## src/rtl/mem_req_pkg.sv

```systemverilog
// Shared types and constants for the memory requester.
// Holds the command struct stored in the command FIFO, the FSM state
// encoding, and the bus field widths.
package mem_req_pkg;

  localparam int ADDR_W = 8;
  localparam int DATA_W = 8;

  localparam logic RW_READ  = 1'b1;
  localparam logic RW_WRITE = 1'b0;

  typedef struct packed {
    logic              rw;
    logic [ADDR_W-1:0] addr;
    logic [DATA_W-1:0] wdata;
  } mem_cmd_t;

  typedef enum logic [1:0] {
    IDLE    = 2'd0,
    REQ     = 2'd1,
    XFER    = 2'd2,
    RELEASE = 2'd3
  } req_state_e;

endpackage

```

## src/rtl/mem_req_fifo.sv

```systemverilog
// Synchronous command FIFO of mem_cmd_t entries.
// Ports:
//   clk, rst      clock, synchronous active-high reset (flushes contents)
//   push, cmd     write cmd when push is high (caller guarantees !full)
//   pop           advance head when high (caller guarantees !empty)
//   head          oldest entry, valid while !empty
//   full, empty   occupancy flags
//   count         occupancy, 0..DEPTH
module mem_req_fifo
  import mem_req_pkg::*;
#(
  parameter int DEPTH = 4
) (
  input  logic                     clk,
  input  logic                     rst,
  input  logic                     push,
  input  mem_cmd_t                 cmd,
  input  logic                     pop,
  output mem_cmd_t                 head,
  output logic                     full,
  output logic                     empty,
  output logic [$clog2(DEPTH):0]   count
);

  localparam int AW = $clog2(DEPTH);
  localparam int CW = AW + 1;

  mem_cmd_t        store [DEPTH];
  logic [AW-1:0]   wr_ptr;
  logic [AW-1:0]   rd_ptr;
  logic [CW-1:0]   count_r;

  // Storage needs no reset; entries are only observed while !empty.
  always_ff @(posedge clk) begin
    if (push) store[wr_ptr] <= cmd;
  end

  // Pointers wrap naturally because DEPTH is a power of two.
  always_ff @(posedge clk) begin
    if (rst) begin
      wr_ptr  <= '0;
      rd_ptr  <= '0;
      count_r <= '0;
    end else begin
      if (push) wr_ptr <= wr_ptr + AW'(1);
      if (pop)  rd_ptr <= rd_ptr + AW'(1);
      case ({push, pop})
        2'b10:   count_r <= count_r + CW'(1);
        2'b01:   count_r <= count_r - CW'(1);
        default: count_r <= count_r;
      endcase
    end
  end

  assign head  = store[rd_ptr];
  assign full  = (count_r == CW'(DEPTH));
  assign empty = (count_r == '0);
  assign count = count_r;

endmodule

```

## src/rtl/mem_requester.sv

```systemverilog
// Initiator-side engine for one port of the round-robin memory controller.
// Client commands are queued in a FIFO; the FSM requests the port, issues
// up to MAX_BURST single-cycle bus transactions per grant, then releases.
// Read data returns as one-cycle rsp_valid pulses, in command order.
// Ports:
//   clk, rst                 clock, synchronous active-high reset
//   cmd_valid/cmd_ready      client command handshake (cmd_rw/addr/wdata)
//   rsp_valid/rdata/addr     one-cycle read response, no backpressure
//   req/ack                  arbitration request and grant
//   mem_valid/rw/addr/wdata  shared bus; all fields zero when idle so the
//                            four port instances can be OR-combined
//   mem_rdata                read data from controller (combinational)
//   busy                     FSM active or commands pending
//   dbg_state                current FSM state
//
// Handshake: a command transfers on any clock edge where cmd_valid and
// cmd_ready are both high; cmd_ready depends only on registered state.
module mem_requester
  import mem_req_pkg::*;
#(
  parameter int DEPTH     = 4,
  parameter int MAX_BURST = 4
) (
  input  logic              clk,
  input  logic              rst,
  input  logic              cmd_valid,
  output logic              cmd_ready,
  input  logic              cmd_rw,
  input  logic [ADDR_W-1:0] cmd_addr,
  input  logic [DATA_W-1:0] cmd_wdata,
  output logic              rsp_valid,
  output logic [DATA_W-1:0] rsp_rdata,
  output logic [ADDR_W-1:0] rsp_addr,
  output logic              req,
  input  logic              ack,
  output logic              mem_valid,
  output logic              mem_rw,
  output logic [ADDR_W-1:0] mem_addr,
  output logic [DATA_W-1:0] mem_wdata,
  input  logic [DATA_W-1:0] mem_rdata,
  output logic              busy,
  output req_state_e        dbg_state
);

  localparam int CW = $clog2(DEPTH) + 1;
  localparam int BW = (MAX_BURST > 1) ? $clog2(MAX_BURST) : 1;
  localparam logic [BW-1:0] LAST_BEAT = BW'(MAX_BURST - 1);

  req_state_e     state;
  logic [BW-1:0]  beat_cnt;
  mem_cmd_t       cmd_in;
  mem_cmd_t       head;
  logic           push;
  logic           full;
  logic           empty;
  logic [CW-1:0]  count;
  logic           last_entry;

  assign cmd_in    = '{rw: cmd_rw, addr: cmd_addr, wdata: cmd_wdata};
  assign cmd_ready = !full;
  assign push      = cmd_valid & !full;

  mem_req_fifo #(.DEPTH(DEPTH)) u_fifo (
    .clk   (clk),
    .rst   (rst),
    .push  (push),
    .cmd   (cmd_in),
    .pop   (mem_valid),
    .head  (head),
    .full  (full),
    .empty (empty),
    .count (count)
  );

  // A beat issues only while granted; bus fields are gated to zero otherwise.
  assign mem_valid = (state == XFER) & ack & !empty;
  assign mem_rw    = mem_valid & head.rw;
  assign mem_addr  = mem_valid ? head.addr  : '0;
  assign mem_wdata = mem_valid ? head.wdata : '0;

  // The pop this cycle empties the FIFO unless a push lands alongside it.
  assign last_entry = (count == CW'(1)) & !push;

  assign busy      = (state != IDLE) | !empty;
  assign dbg_state = state;

  always_ff @(posedge clk) begin
    if (rst) begin
      state    <= IDLE;
      req      <= 1'b0;
      beat_cnt <= '0;
    end else begin
      case (state)
        IDLE: begin
          if (!empty) begin
            state <= REQ;
            req   <= 1'b1;
          end
        end
        REQ: begin
          if (ack) state <= XFER;
        end
        XFER: begin
          if (!ack) begin
            // Grant withdrawn early: re-request and keep the burst count.
            state <= REQ;
          end else if (empty || last_entry || (beat_cnt == LAST_BEAT)) begin
            state    <= RELEASE;
            req      <= 1'b0;
            beat_cnt <= '0;
          end else begin
            beat_cnt <= beat_cnt + BW'(1);
          end
        end
        RELEASE: begin
          if (!ack) state <= IDLE;
        end
        default: begin
          state <= IDLE;
          req   <= 1'b0;
        end
      endcase
    end
  end

  // Read data is captured at the end of the read beat and presented for
  // exactly the following cycle.
  always_ff @(posedge clk) begin
    if (rst) begin
      rsp_valid <= 1'b0;
      rsp_rdata <= '0;
      rsp_addr  <= '0;
    end else begin
      rsp_valid <= mem_valid & mem_rw;
      if (mem_valid & mem_rw) begin
        rsp_rdata <= mem_rdata;
        rsp_addr  <= mem_addr;
      end
    end
  end

endmodule

```

## config.mk

```make
export PLATFORM = ihp-sg13g2
export DESIGN_NAME = mem_requester
export DESIGN_NICKNAME = d
export VERILOG_FILES = /design/src/rtl/mem_req_pkg.sv /design/src/rtl/mem_req_fifo.sv /design/src/rtl/mem_requester.sv
export SDC_FILE = /design/constraint.sdc
export NUM_CORES = 1
export LEC_CHECK = 0
export BUFFER_PORTS_ARGS = -buffer_cell sg13g2_buf_4
export CELL_PAD_IN_SITES_DETAIL_PLACEMENT = 2
export CELL_PAD_IN_SITES_GLOBAL_PLACEMENT = 2
export CORE_UTILIZATION = 45
export CTS_CLUSTER_DIAMETER = 30
export DETAILED_ROUTE_END_ITERATION = 8
export PLACE_DENSITY_LB_ADDON = 0.3
export SLEW_MARGIN = 25
export SYNTH_ARGS = -nofsm -noshare
export SYNTH_HDL_FRONTEND = slang
export SYNTH_SLANG_ARGS = --single-unit
```

## constraint.sdc

```tcl
create_clock -name clk -period 3.29 [get_ports clk]
set_clock_uncertainty 0.1 [all_clocks]
set_input_delay 0.329 -clock clk [delete_from_list [all_inputs] [get_ports clk]]
set_output_delay 0.329 -clock clk [all_outputs]
set_load 0.01 [all_outputs]
```

==> run metrics, run 1 <==
status=finished with violations; failing checks=fanout limit; Final Cell Area=0.01032 mm2; WHS=0.04073 ns; DRT iter0 DRCs=110; RD Place Congestion=0.4774; placed cells=516; Ant. Diodes=0; Post-DRT Antenna Nets=0; Synthesis Warnings=1; synthesized area per cell=23.91 um2; kind of critical path=reg -> out; number of setup buffers added after CTS=0; CTS clk-pin slew, worst paths=0.04 ns; initial antenna violation count=0; RSZ-0062 raised after global routing=false; Chip Height=170.6 um; WP data arrival=1.62 ns; Metal2 Wirelength=10,040 um; Die ar.=0.02910 mm2; Core ar.=0.01784 mm2; CP Data Required Time=2.86 ns; grt total ovfl=0; clk sink count=99; crit path time final=2.048 ns; Yosys cell types=33; Crit-path slowest cell=buf_1; final period utilization=0.6223; dpl cell area=0.009861 mm2; # setup viols final=0; Layout Nets=564; #FFs+latches synth=99; global-route wire length before repair=25,170 um; max-fanout violation count=1; depth of the CTS H-tree=4; hold path start=rst; layout cell share with drive strength beyond 1=0.1777; Slew Limit Fails=0; critical path endpoint category=output port; CTS tree=done; Tapcell Cnt=0; Clock Latency Late Sink=0.34 ns; post-route insts no fill=546; via count=2,977; 1st-pass router iterations=4; slowest stage delay, CP=0.41 ns; largest net degree at the start of global routing=17; HPWL after DPL=12,240 um; clk root buf=buf_4; Metal4 wire length=17 um; Metal3 wire len=6129 um; Initial Utilization=0.4635; number of global-route vias before repair=3,399; width of the die=170.6 um; Max Cap Viol=0; cts hold-fix bufs=0; Worst Path Max Fanout=8; Final Util=0.5785; Pleak=527.8 nW; peak supply drop=0.003726 V; I/O pin total=69; WL per Instance=29.64 um; Slew headroom=0.8217; Fmax=488.4 MHz; Post-Synthesis Cell Area=0.008272 mm2; TritonCTS buffer count=17; sequential area share after synthesis=0.5863; Synth Instances=346; RR Startpoint=u_fifo.count[0]; DRC=0; vias per inst=5.452; setup_tns=0 ns; Post-CTS Resized=0; gr usage total=0.07871; crit start category=flip-flop; drt total wl=16,180 um; clk buf depth=2; final hold viol count=0; CP Cell Sequence=buf_1 > mux4_1 > and2_1 > buf_4; power density over cell area=297.6 mW/mm2; row count=35; Slew @ Worst Pin=0.4470 ns; hold crit path type=in -> reg; # port buffers=68; synth-to-layout area growth=24.81%
-- power by group --
part / internal, mW / switching (mW)
Combinational: 0.200 / 0.114
Sequential: 1.97 / 0.101
Clock: 0.379 / 0.309
Total: 2.55 / 0.524
-- stage by stage --
stage	worst slack, ns	power (mW)
final	1.242	3.072
after global routing	1.096	3.189
after CTS	1.217	3.095
after detailed placement	1.497	2.397
after global placement	1.522	2.368
after floorplan	1.897	2.283
-- synthesized netlist by cell type, drive strengths merged --
master  number  share of area
nor3         6         0.0075
nand2b       3         0.0033
or2          2         0.0022
nand3        4         0.0044
inv         10         0.0088
and3         1         0.0015
nand3b       3         0.0046
or3          1         0.0018
a221oi       2         0.0035
nor2b        2         0.0022
xnor2        3         0.0053
nand4        1         0.0013
a21oi       25          0.028
o21ai       10          0.011
mux2        68           0.15
dfrbpq      99           0.59
buf         21          0.035
nand2       40          0.035
a21o         1         0.0015
nor2         9         0.0079
and2        16          0.018
tiehi        1        0.00088
a22oi        1         0.0013
mux4        17          0.078
-- sequential cells by signal, indices dropped and copies added (netlist names), named ones only --
name / count
u_fifo.store: 68
rsp_addr: 8
rsp_rdata: 8
u_fifo.count: 3
beat_cnt: 2
dbg_state: 2
u_fifo.rd_ptr: 2
u_fifo.wr_ptr: 2
req: 1
rsp_valid: 1
-- layout by cell type (no fill, tap or decap), drive strengths merged, types with 2 or more instances in the layout --
cell type  instances
a21oi             25
a221oi             2
and2              16
buf              110
dfrbpq            99
inv               23
mux2              68
mux4              17
nand2             40
nand2b             3
nand3              4
nand3b             3
nor2               9
nor2b              2
nor3               6
o21ai             10
or2                2
tiehi             99
xnor2              3
-- worst max-delay path: cells and delay by family, from the launching register on --
family,cells,cell delay [ns]
buffers and inverters,2,0.49
flip-flops,1,0.30
multiplexers,1,0.38
AND/OR/NAND/NOR,1,0.11
-- worst paths after layout --
path | end | slack, ns | cells past startpoint
worst min-delay path | rsp_addr[7] | 0.04 | 2
worst max register to register | u_fifo.store[0][3] | 1.63 | 6
worst max-delay path | mem_addr[1] | 1.24 | 4
worst min register to register | rsp_rdata[5] | 0.21 | 2
-- logic make-up after synthesis --
kind of cell	count (synthesis)	synth area share
mux	85	0.2290
xor+xnor	3	0.005264
buf+inv	31	0.04387
compound gates	39	0.04540
simple gates	88	0.08927
flops	99	0.5863
other cells	1	0.0008774
-- per-layer routing --
layer   GRT usage  share of wire  vias to the layer above
Metal2     0.2202           0.62                     1365
Metal3     0.1074           0.38                       12
Metal4          0         0.0011                        0
Metal1          -              -                     1600
Metal5          0              0                        -
-- cell type report --
class	instances	area, um2
clock buffers	17	391.9
clock inverters	13	70.76
fillers	1006	7521
inverters	10	72.58
multi-input cells	215	3052
flip-flops and latches	99	4850
tie cells	99	718.5
repair buffers	93	1168
(Power assumes the default switching activity.)
==> run 2: changes to the inputs <==
--- a/config.mk
+++ b/config.mk
@@ -5,10 +5,11 @@
 export SDC_FILE = /design/constraint.sdc
 export NUM_CORES = 1
 export LEC_CHECK = 0
+export ABC_AREA = 1
 export BUFFER_PORTS_ARGS = -buffer_cell sg13g2_buf_4
 export CELL_PAD_IN_SITES_DETAIL_PLACEMENT = 2
 export CELL_PAD_IN_SITES_GLOBAL_PLACEMENT = 2
-export CORE_UTILIZATION = 45
+export CORE_UTILIZATION = 38
 export CTS_CLUSTER_DIAMETER = 30
 export DETAILED_ROUTE_END_ITERATION = 8
 export PLACE_DENSITY_LB_ADDON = 0.3
==> constraint.sdc (replaced) <==
create_clock -name clk -period 2.1 [get_ports clk]
set_clock_uncertainty 0.1 [all_clocks]
set_input_delay 0.21 -clock clk [delete_from_list [all_inputs] [get_ports clk]]
set_output_delay 0.21 -clock clk [all_outputs]
set_load 0.01 [all_outputs]
==> run 2 against run 1 <==
Net effect: the flow still finishes with violations (fanout limit); sequential share of layout area fell by 4.1 points; critical path type unchanged; first-iteration DRC count up 66%; critical path depth rose by 4; design area increased by 9.5%; combinational power grew 150%; die area rose by 20%; non-clock buffer count up 29; sequential cell count stayed put; sequential power grew 66%; synthesized cell count increased by 59%; core utilization is 7.2 points lower; global-route usage hardly changed.
==> run metrics, run 2 <==
Slew headroom=0.8906 (was 0.8217); # port buffers=68 (unchanged); share of the synthesized area in the top cell type=0.5538 (was 0.5863); RSZ-0062 raised after global routing=false (unchanged); Post-CTS Resized=0 (unchanged); Max Cap Viol=0 (unchanged); kind of critical path=reg -> out (unchanged); Tapcell Cnt=0 (unchanged); Fmax=532.9 MHz; HPWL after DPL=14,860 um (was 12,240 um); CTS clk-pin slew, worst paths=0.03 ns (was 0.04 ns); Final Cell Area=0.01130 mm2 (was 0.01032 mm2); clk root buf=buf_8 (was buf_4); Ant. Diodes=0 (unchanged); Primary FF master, synth=dfrbpq_1 (unchanged); vias per inst=5.356 (was 5.452); Synth Instances=549 (was 346); Initial Utilization=0.3929 (was 0.4635); failing checks=fanout limit (unchanged); clk buf depth=2 (unchanged); post-route insts no fill=764 (was 546); CP Data Required Time=1.79 ns (was 2.86 ns); via count=4,092 (was 2,977); dpl cell area=0.01032 mm2 (was 0.009861 mm2); clk sink count=99 (unchanged); Synth area leader=dfrbpq_1 (unchanged); synth-to-layout area growth=29.02% (was 24.81%); DRT iter0 DRCs=183 (was 110); Yosys cell types=24 (was 33); most common cell after layout, fill and taps aside=nand2_1; placed cells=724 (was 516); crit path time final=1.877 ns; power density over cell area=528.0 mW/mm2 (was 297.6 mW/mm2); max-fanout violation count=1 (unchanged); width of the die=186.8 um (was 170.6 um); sequential area share after synthesis=0.5538 (was 0.5863); count leader, synth=nand2_1 (was dfrbpq_1); Crit-path slowest cell=buf_1 (unchanged); I/O pin total=69 (unchanged); synth top area cells=dfrbpq_1, nand2_1, o21ai_1, a21oi_1, inv_1 (was dfrbpq_1, mux2_1, mux4_1, nand2_1, a21oi_1); most frequent cells in the layout=nand2_1, dfrbpq_1, tiehi, o21ai_1, buf_4 (was dfrbpq_1, tiehi, buf_4, mux2_1, nand2_1); Pleak=737.7 nW (was 527.8 nW); Layout Nets=782 (was 564); Worst Path Max Fanout=7 (was 8); CP Cell Sequence=inv_1 > buf_1 > buf_1 > a21oi_1 > o21ai_1 > nand2_1 > nor2_1 > buf_4 (was buf_1 > mux4_1 > and2_1 > buf_4); synth cell count leaders=nand2_1, dfrbpq_1, o21ai_1, a21oi_1, inv_1 (was dfrbpq_1, mux2_1, nand2_1, a21oi_1, mux4_1); row count=39 (was 35); Worst Path Buf+Inv=4 (was 2); DRC=0 (unchanged); biggest regs=u_fifo.store (68), rsp_addr (8), rsp_rdata (8) (unchanged); final period utilization=0.8936; hold crit path type=in -> reg (unchanged); Final Util=0.5070 (was 0.5785); clock network power share=0.293 (was 0.224); TritonCTS buffer count=17 (unchanged); cts hold-fix bufs=10 (was 0); Die ar.=0.03490 mm2 (was 0.02910 mm2); 1st-pass router iterations=4 (unchanged); Clock Latency Late Sink=0.30 ns (was 0.34 ns); largest net degree at the start of global routing=17 (unchanged); Synthesis Warnings=1 (unchanged); WP data arrival=1.57 ns (was 1.62 ns); depth of the CTS H-tree=4 (unchanged); Post-DRT Antenna Nets=0 (unchanged); drt total wl=19,790 um (was 16,180 um); CTS tree=done (unchanged); WL per Instance=25.90 um (was 29.64 um); Post-Synthesis Cell Area=0.008758 mm2 (was 0.008272 mm2); status=finished with violations (unchanged); register share of total power=0.576 (was 0.674); slowest stage delay, CP=0.22 ns (was 0.41 ns); number of global-route vias before repair=4,578 (was 3,399); global-route wire length before repair=31,130 um (was 25,170 um); crit start category=flip-flop (unchanged); Slew @ Worst Pin=0.2744 ns (was 0.4470 ns); Switching Share=0.2038 (was 0.1705); #FFs+latches synth=99 (unchanged); peak supply drop=0.009610 V (was 0.003726 V); final hold viol count=0 (unchanged); grt total ovfl=0 (unchanged); gr usage total=0.07893 (was 0.07871); max FFs per register=68 (unchanged); Slew Limit Fails=0 (unchanged); synthesized area per cell=15.95 um2 (was 23.91 um2); number of setup buffers added after CTS=0 (unchanged); Chip Height=186.8 um (was 170.6 um); Pint=4.750 mW (was 2.548 mW); largest reg by FF count=u_fifo.store (unchanged); initial antenna violation count=0 (unchanged); RD Place Congestion=0.4663 (was 0.4774); # setup viols final=0 (unchanged); net load switching power=1.216 mW (was 0.5237 mW); setup_tns=0 ns (unchanged); total power=5.966 mW (was 3.072 mW); CP dominant cell by count=buf_1; critical path endpoint category=output port (unchanged); Core ar.=0.02229 mm2 (was 0.01784 mm2); Logic pwr share=0.131 (was 0.102); layout cell share with drive strength beyond 1=0.1558 (was 0.1777); CP top delay family=buffers and inverters (unchanged)
==> run 2: cell count changes in the layout (fill, tap and decap cells not counted), sizes merged, moves of 18 or more <==
| cell | delta |
|---|---|
| nand2b | +18 |
| buf | +19 |
| inv | +34 |
| o21ai | +78 |
| a21oi | +27 |
| nand2 | +114 |
| mux2 | -68 |
==> run 2: per-layer routing <==
layer | vias up | routed length, um | GRT usage
Metal1 | 2170 | - | -
Metal2 | 1889 | 11510 | 0.2073
Metal3 | 33 | 8102 | 0.1171
Metal4 | 0 | 181 | 0.001030
Metal5 | - | 0 | 0
==> run 2: cell families (layout without fill, tap and decap cells) <==
| logic type | count (synthesis) | count (layout) | share of synthesized area |
|---|---|---|---|
| other cells | 1 | 99 | 0.0008287 |
| xor+xnor | 2 | 2 | 0.003315 |
| compound gates | 141 | 141 | 0.1525 |
| flops | 99 | 99 | 0.5538 |
| simple gates | 227 | 227 | 0.2082 |
| buf+inv | 79 | 196 | 0.08142 |
==> run 2: path summary, 6_finish.rpt <==
path                    start                 end  slack (ns)  depth (start not counted)
max                 flip-flop         mem_addr[0]        0.22                          8
min              cmd_wdata[2]  u_fifo.store[3][2]        0.05                          3
max reg2reg         flip-flop        rsp_rdata[6]        0.38                          8
min reg2reg  u_fifo.rd_ptr[1]           flip-flop        0.18                          2
==> run 2: layout make-up <==
cell class                      instances  area [um2]
Clock inverter                         13       70.76
Tie cell                               99       718.5
Timing Repair Buffer                  122        1481
Multi-Input combinational cell        370        3188
Sequential cell                        99        4850
Inverter                               44       243.1
Fill cell                            1444       10990
Clock buffer                           17       749.3
==> run 2: stage by stage <==
step | worst slack, ns | hold WS, ns
4_1_cts | 0.2278 | 0.03929
2_1_floorplan | 0.9523 | 0.1645
5_1_grt | 0.07482 | 0.04034
6_report | 0.2234 | 0.05426
3_3_place_gp | 0.5935 | 0.1753
3_5_place_dp | 0.5957 | 0.1828
==> run 2: worst reg2reg max path, stage by stage, from the launching register on <==
cell	delay (ns)
dfrbpq_1	0.21
buf_1	0.17
nor2_1	0.07
nand3b_1	0.15
a21oi_2	0.18
buf_1	0.21
nand2_2	0.08
a21oi_2	0.06
dlygate4sd3_1	0.37
==> run 2: power groups by stage <==
stage	Clock [mW]	Combinational, mW	Sequential (mW)
after floorplan	0	0.555	3.40
after global placement	0	0.712	3.45
after global routing	1.85	0.897	3.48
final	1.75	0.783	3.44
after CTS	1.78	0.790	3.44
after detailed placement	0	0.764	3.46
==> run 3: changes to the inputs <==
--- a/config.mk
+++ b/config.mk
@@ -5,11 +5,10 @@
 export SDC_FILE = /design/constraint.sdc
 export NUM_CORES = 1
 export LEC_CHECK = 0
-export ABC_AREA = 1
 export BUFFER_PORTS_ARGS = -buffer_cell sg13g2_buf_4
 export CELL_PAD_IN_SITES_DETAIL_PLACEMENT = 2
 export CELL_PAD_IN_SITES_GLOBAL_PLACEMENT = 2
-export CORE_UTILIZATION = 38
+export CORE_UTILIZATION = 42
 export CTS_CLUSTER_DIAMETER = 30
 export DETAILED_ROUTE_END_ITERATION = 8
 export PLACE_DENSITY_LB_ADDON = 0.3
==> run 3 against run 2 <==
Net effect: the flow still finishes with violations (fanout limit); core utilization is 7.5 points higher; fmax is 3.0% lower; die area is 12% lower; largest power group unchanged.
==> run metrics, run 3 (synthesis results as in run 1) <==
status=finished with violations (unchanged); failing checks=fanout limit (unchanged); net load switching power=0.9480 mW (was 1.216 mW); crit start category=input port (was flip-flop); Die ar.=0.03074 mm2 (was 0.03490 mm2); # port buffers=68 (unchanged); peak supply drop=0.006089 V (was 0.009610 V); drt total wl=17,920 um (was 19,790 um); Core ar.=0.01901 mm2 (was 0.02229 mm2); Tapcell Cnt=0 (unchanged); register share of total power=0.588 (was 0.576); vias per inst=5.638 (was 5.356); final critical-path setup slack=0.1648 ns (was 0.2234 ns); crit path time final=1.935 ns (was 1.877 ns); Clock Latency Late Sink=0.30 ns (about the same); Post-DRT Antenna Nets=0 (unchanged); largest net degree at the start of global routing=17 (unchanged); WHS=0.01947 ns (was 0.05426 ns); Slew headroom=0.8493 (was 0.8906); grt total ovfl=0 (unchanged); final hold viol count=0 (unchanged); Switching Share=0.1713 (was 0.2038); Chip Height=175.3 um (was 186.8 um); number of global-route vias before repair=3,641 (was 4,578); kind of critical path=in -> out (was reg -> out); row count=36 (was 39); CTS clk-pin slew, worst paths=0.03 ns (about the same); initial antenna violation count=0 (unchanged); number of setup buffers added after CTS=0 (unchanged); Metal3 wire len=7109 um (was 8102 um); gr usage total=0.08300 (was 0.07893); DRT iter0 DRCs=90 (was 183); WP data arrival=1.63 ns (was 1.57 ns); Slew @ Worst Pin=0.3778 ns (was 0.2744 ns); setup_tns=0 ns (unchanged); most frequent cells in the layout=dfrbpq_1, tiehi, buf_4, mux2_1, nand2_1 (was nand2_1, dfrbpq_1, tiehi, o21ai_1, buf_4); CP Data Required Time=1.79 ns (about the same); critical path endpoint category=output port (unchanged); Layout Nets=587 (was 782); final period utilization=0.9215 (was 0.8936); Ant. Diodes=0 (unchanged); largest reg by FF count=u_fifo.store (unchanged); global-route wire length before repair=27,780 um (was 31,130 um); via count=3,208 (was 4,092); Pint=4.585 mW (was 4.750 mW); Fmax=516.7 MHz (was 532.9 MHz); post-place setup slack=0.5075 ns (was 0.5957 ns); RD Place Congestion=0.4619 (was 0.4663); layout cell share with drive strength beyond 1=0.1810 (was 0.1558); biggest regs=u_fifo.store (68), rsp_addr (8), rsp_rdata (8) (unchanged); dpl cell area=0.009870 mm2 (was 0.01032 mm2); clk sink count=99 (unchanged); Max Cap Viol=0 (unchanged); Logic pwr share=0.095 (was 0.131); WL per Instance=31.50 um (was 25.90 um); max-fanout violation count=1 (unchanged); Metal4 wire length=117 um (was 181 um); 1st-pass router iterations=4 (unchanged); synth-to-layout area growth=33.80% (was 29.02%); Slew Limit Fails=0 (unchanged); placed cells=516 (was 724); Hold Crit Depth=2 (was 3); Pleak=580.4 nW (was 737.7 nW); Initial Utilization=0.4352 (was 0.3929); Max Used Layer=Metal4 (unchanged); Metal2 Wirelength=10,690 um (was 11,510 um); depth of the CTS H-tree=4 (unchanged); RSZ-0062 raised after global routing=false (unchanged); DRC=0 (unchanged); clk buf depth=2 (unchanged); hold crit path type=in -> reg (unchanged); # setup viols final=0 (unchanged); power density over cell area=500.0 mW/mm2 (was 528.0 mW/mm2); max FFs per register=68 (unchanged); CTS tree=done (unchanged); Final Cell Area=0.01107 mm2 (was 0.01130 mm2); Worst R2R Path Depth=6 (was 8); clock network power share=0.317 (was 0.293); Worst Path Max Fanout=8 (was 7); clk root buf=buf_8 (unchanged); width of the die=175.3 um (was 186.8 um); HPWL after DPL=12,250 um (was 14,860 um); post-route insts no fill=569 (was 764); fillers=1,019 (was 1,444); TritonCTS buffer count=17 (unchanged); I/O pin total=69 (unchanged)
-- run 3: cell types whose count changed in the layout (fill, tap and decap cells not counted), moves of 17 or more --
cell,delta
nand2_1,-101
mux4_1,+17
buf_1,-22
inv_1,-34
nand3_1,-17
a21oi_1,-18
mux2_1,+61
nand2b_1,-18
o21ai_1,-78
-- run 3: metal layers --
| layer | vias to the layer above | track usage |
|---|---|---|
| Metal5 | - | 0 |
| Metal4 | 0 | 0 |
| Metal3 | 18 | 0.1167 |
| Metal2 | 1530 | 0.2283 |
| Metal1 | 1660 | - |
-- run 3: final timing paths --
kind	start	slack, ns	endpoint
max	ack	0.16	mem_addr[4]
min	cmd_wdata[0]	0.02	u_fifo.store[3][0]
max reg2reg	flip-flop	0.22	rsp_rdata[7]
min reg2reg	rsp_addr[6]	0.20	rsp_addr[6]
-- run 3: timing repair --
action                                  4_1_cts  5_1_grt
hold buffers                                 15        8
endpoints found under the setup margin        0        1
resized for setup                             0        1
endpoints found under the hold margin        19       11
-- run 3: area by class of cell --
class                      instances  area, um2  share of cell area
clock buffer                      17      749.3             0.06771
clock inverter                    13      70.76            0.006393
inverter                          10      72.58            0.006557
multi-input combinational        215       3052              0.2757
sequential                        99       4850              0.4382
tie                               99      718.5             0.06492
timing repair buffer             116       1555              0.1405
-- run 3: critical path: stages --
cell and delay (ns):
dlygate4sd3_1 0.35, buf_4 0.10, nand3b_1 0.26, nand2b_1 0.18, inv_1 0.10, buf_1 0.18
and2_1 0.15, buf_4 0.10
-- run 3: stage by stage --
| stage | total power [mW] | utilization |
|---|---|---|
| 2_1_floorplan | 3.576 | - |
| 3_3_place_gp | 3.705 | 0.5193 |
| 3_5_place_dp | 3.747 | 0.5193 |
| 4_1_cts | 5.558 | 0.5753 |
| 5_1_grt | 5.733 | 0.5823 |
| 6_report | 5.534 | 0.5823 |
-- run 3: power by group through the flow --
stage          clock (mW)  sequential, mW  combinational, mW
4_1_cts              1.79            3.26              0.515
2_1_floorplan           0            3.20              0.374
3_5_place_dp            0            3.27              0.481
5_1_grt              1.87            3.28              0.579
6_report             1.75            3.25              0.527
3_3_place_gp            0            3.25              0.459
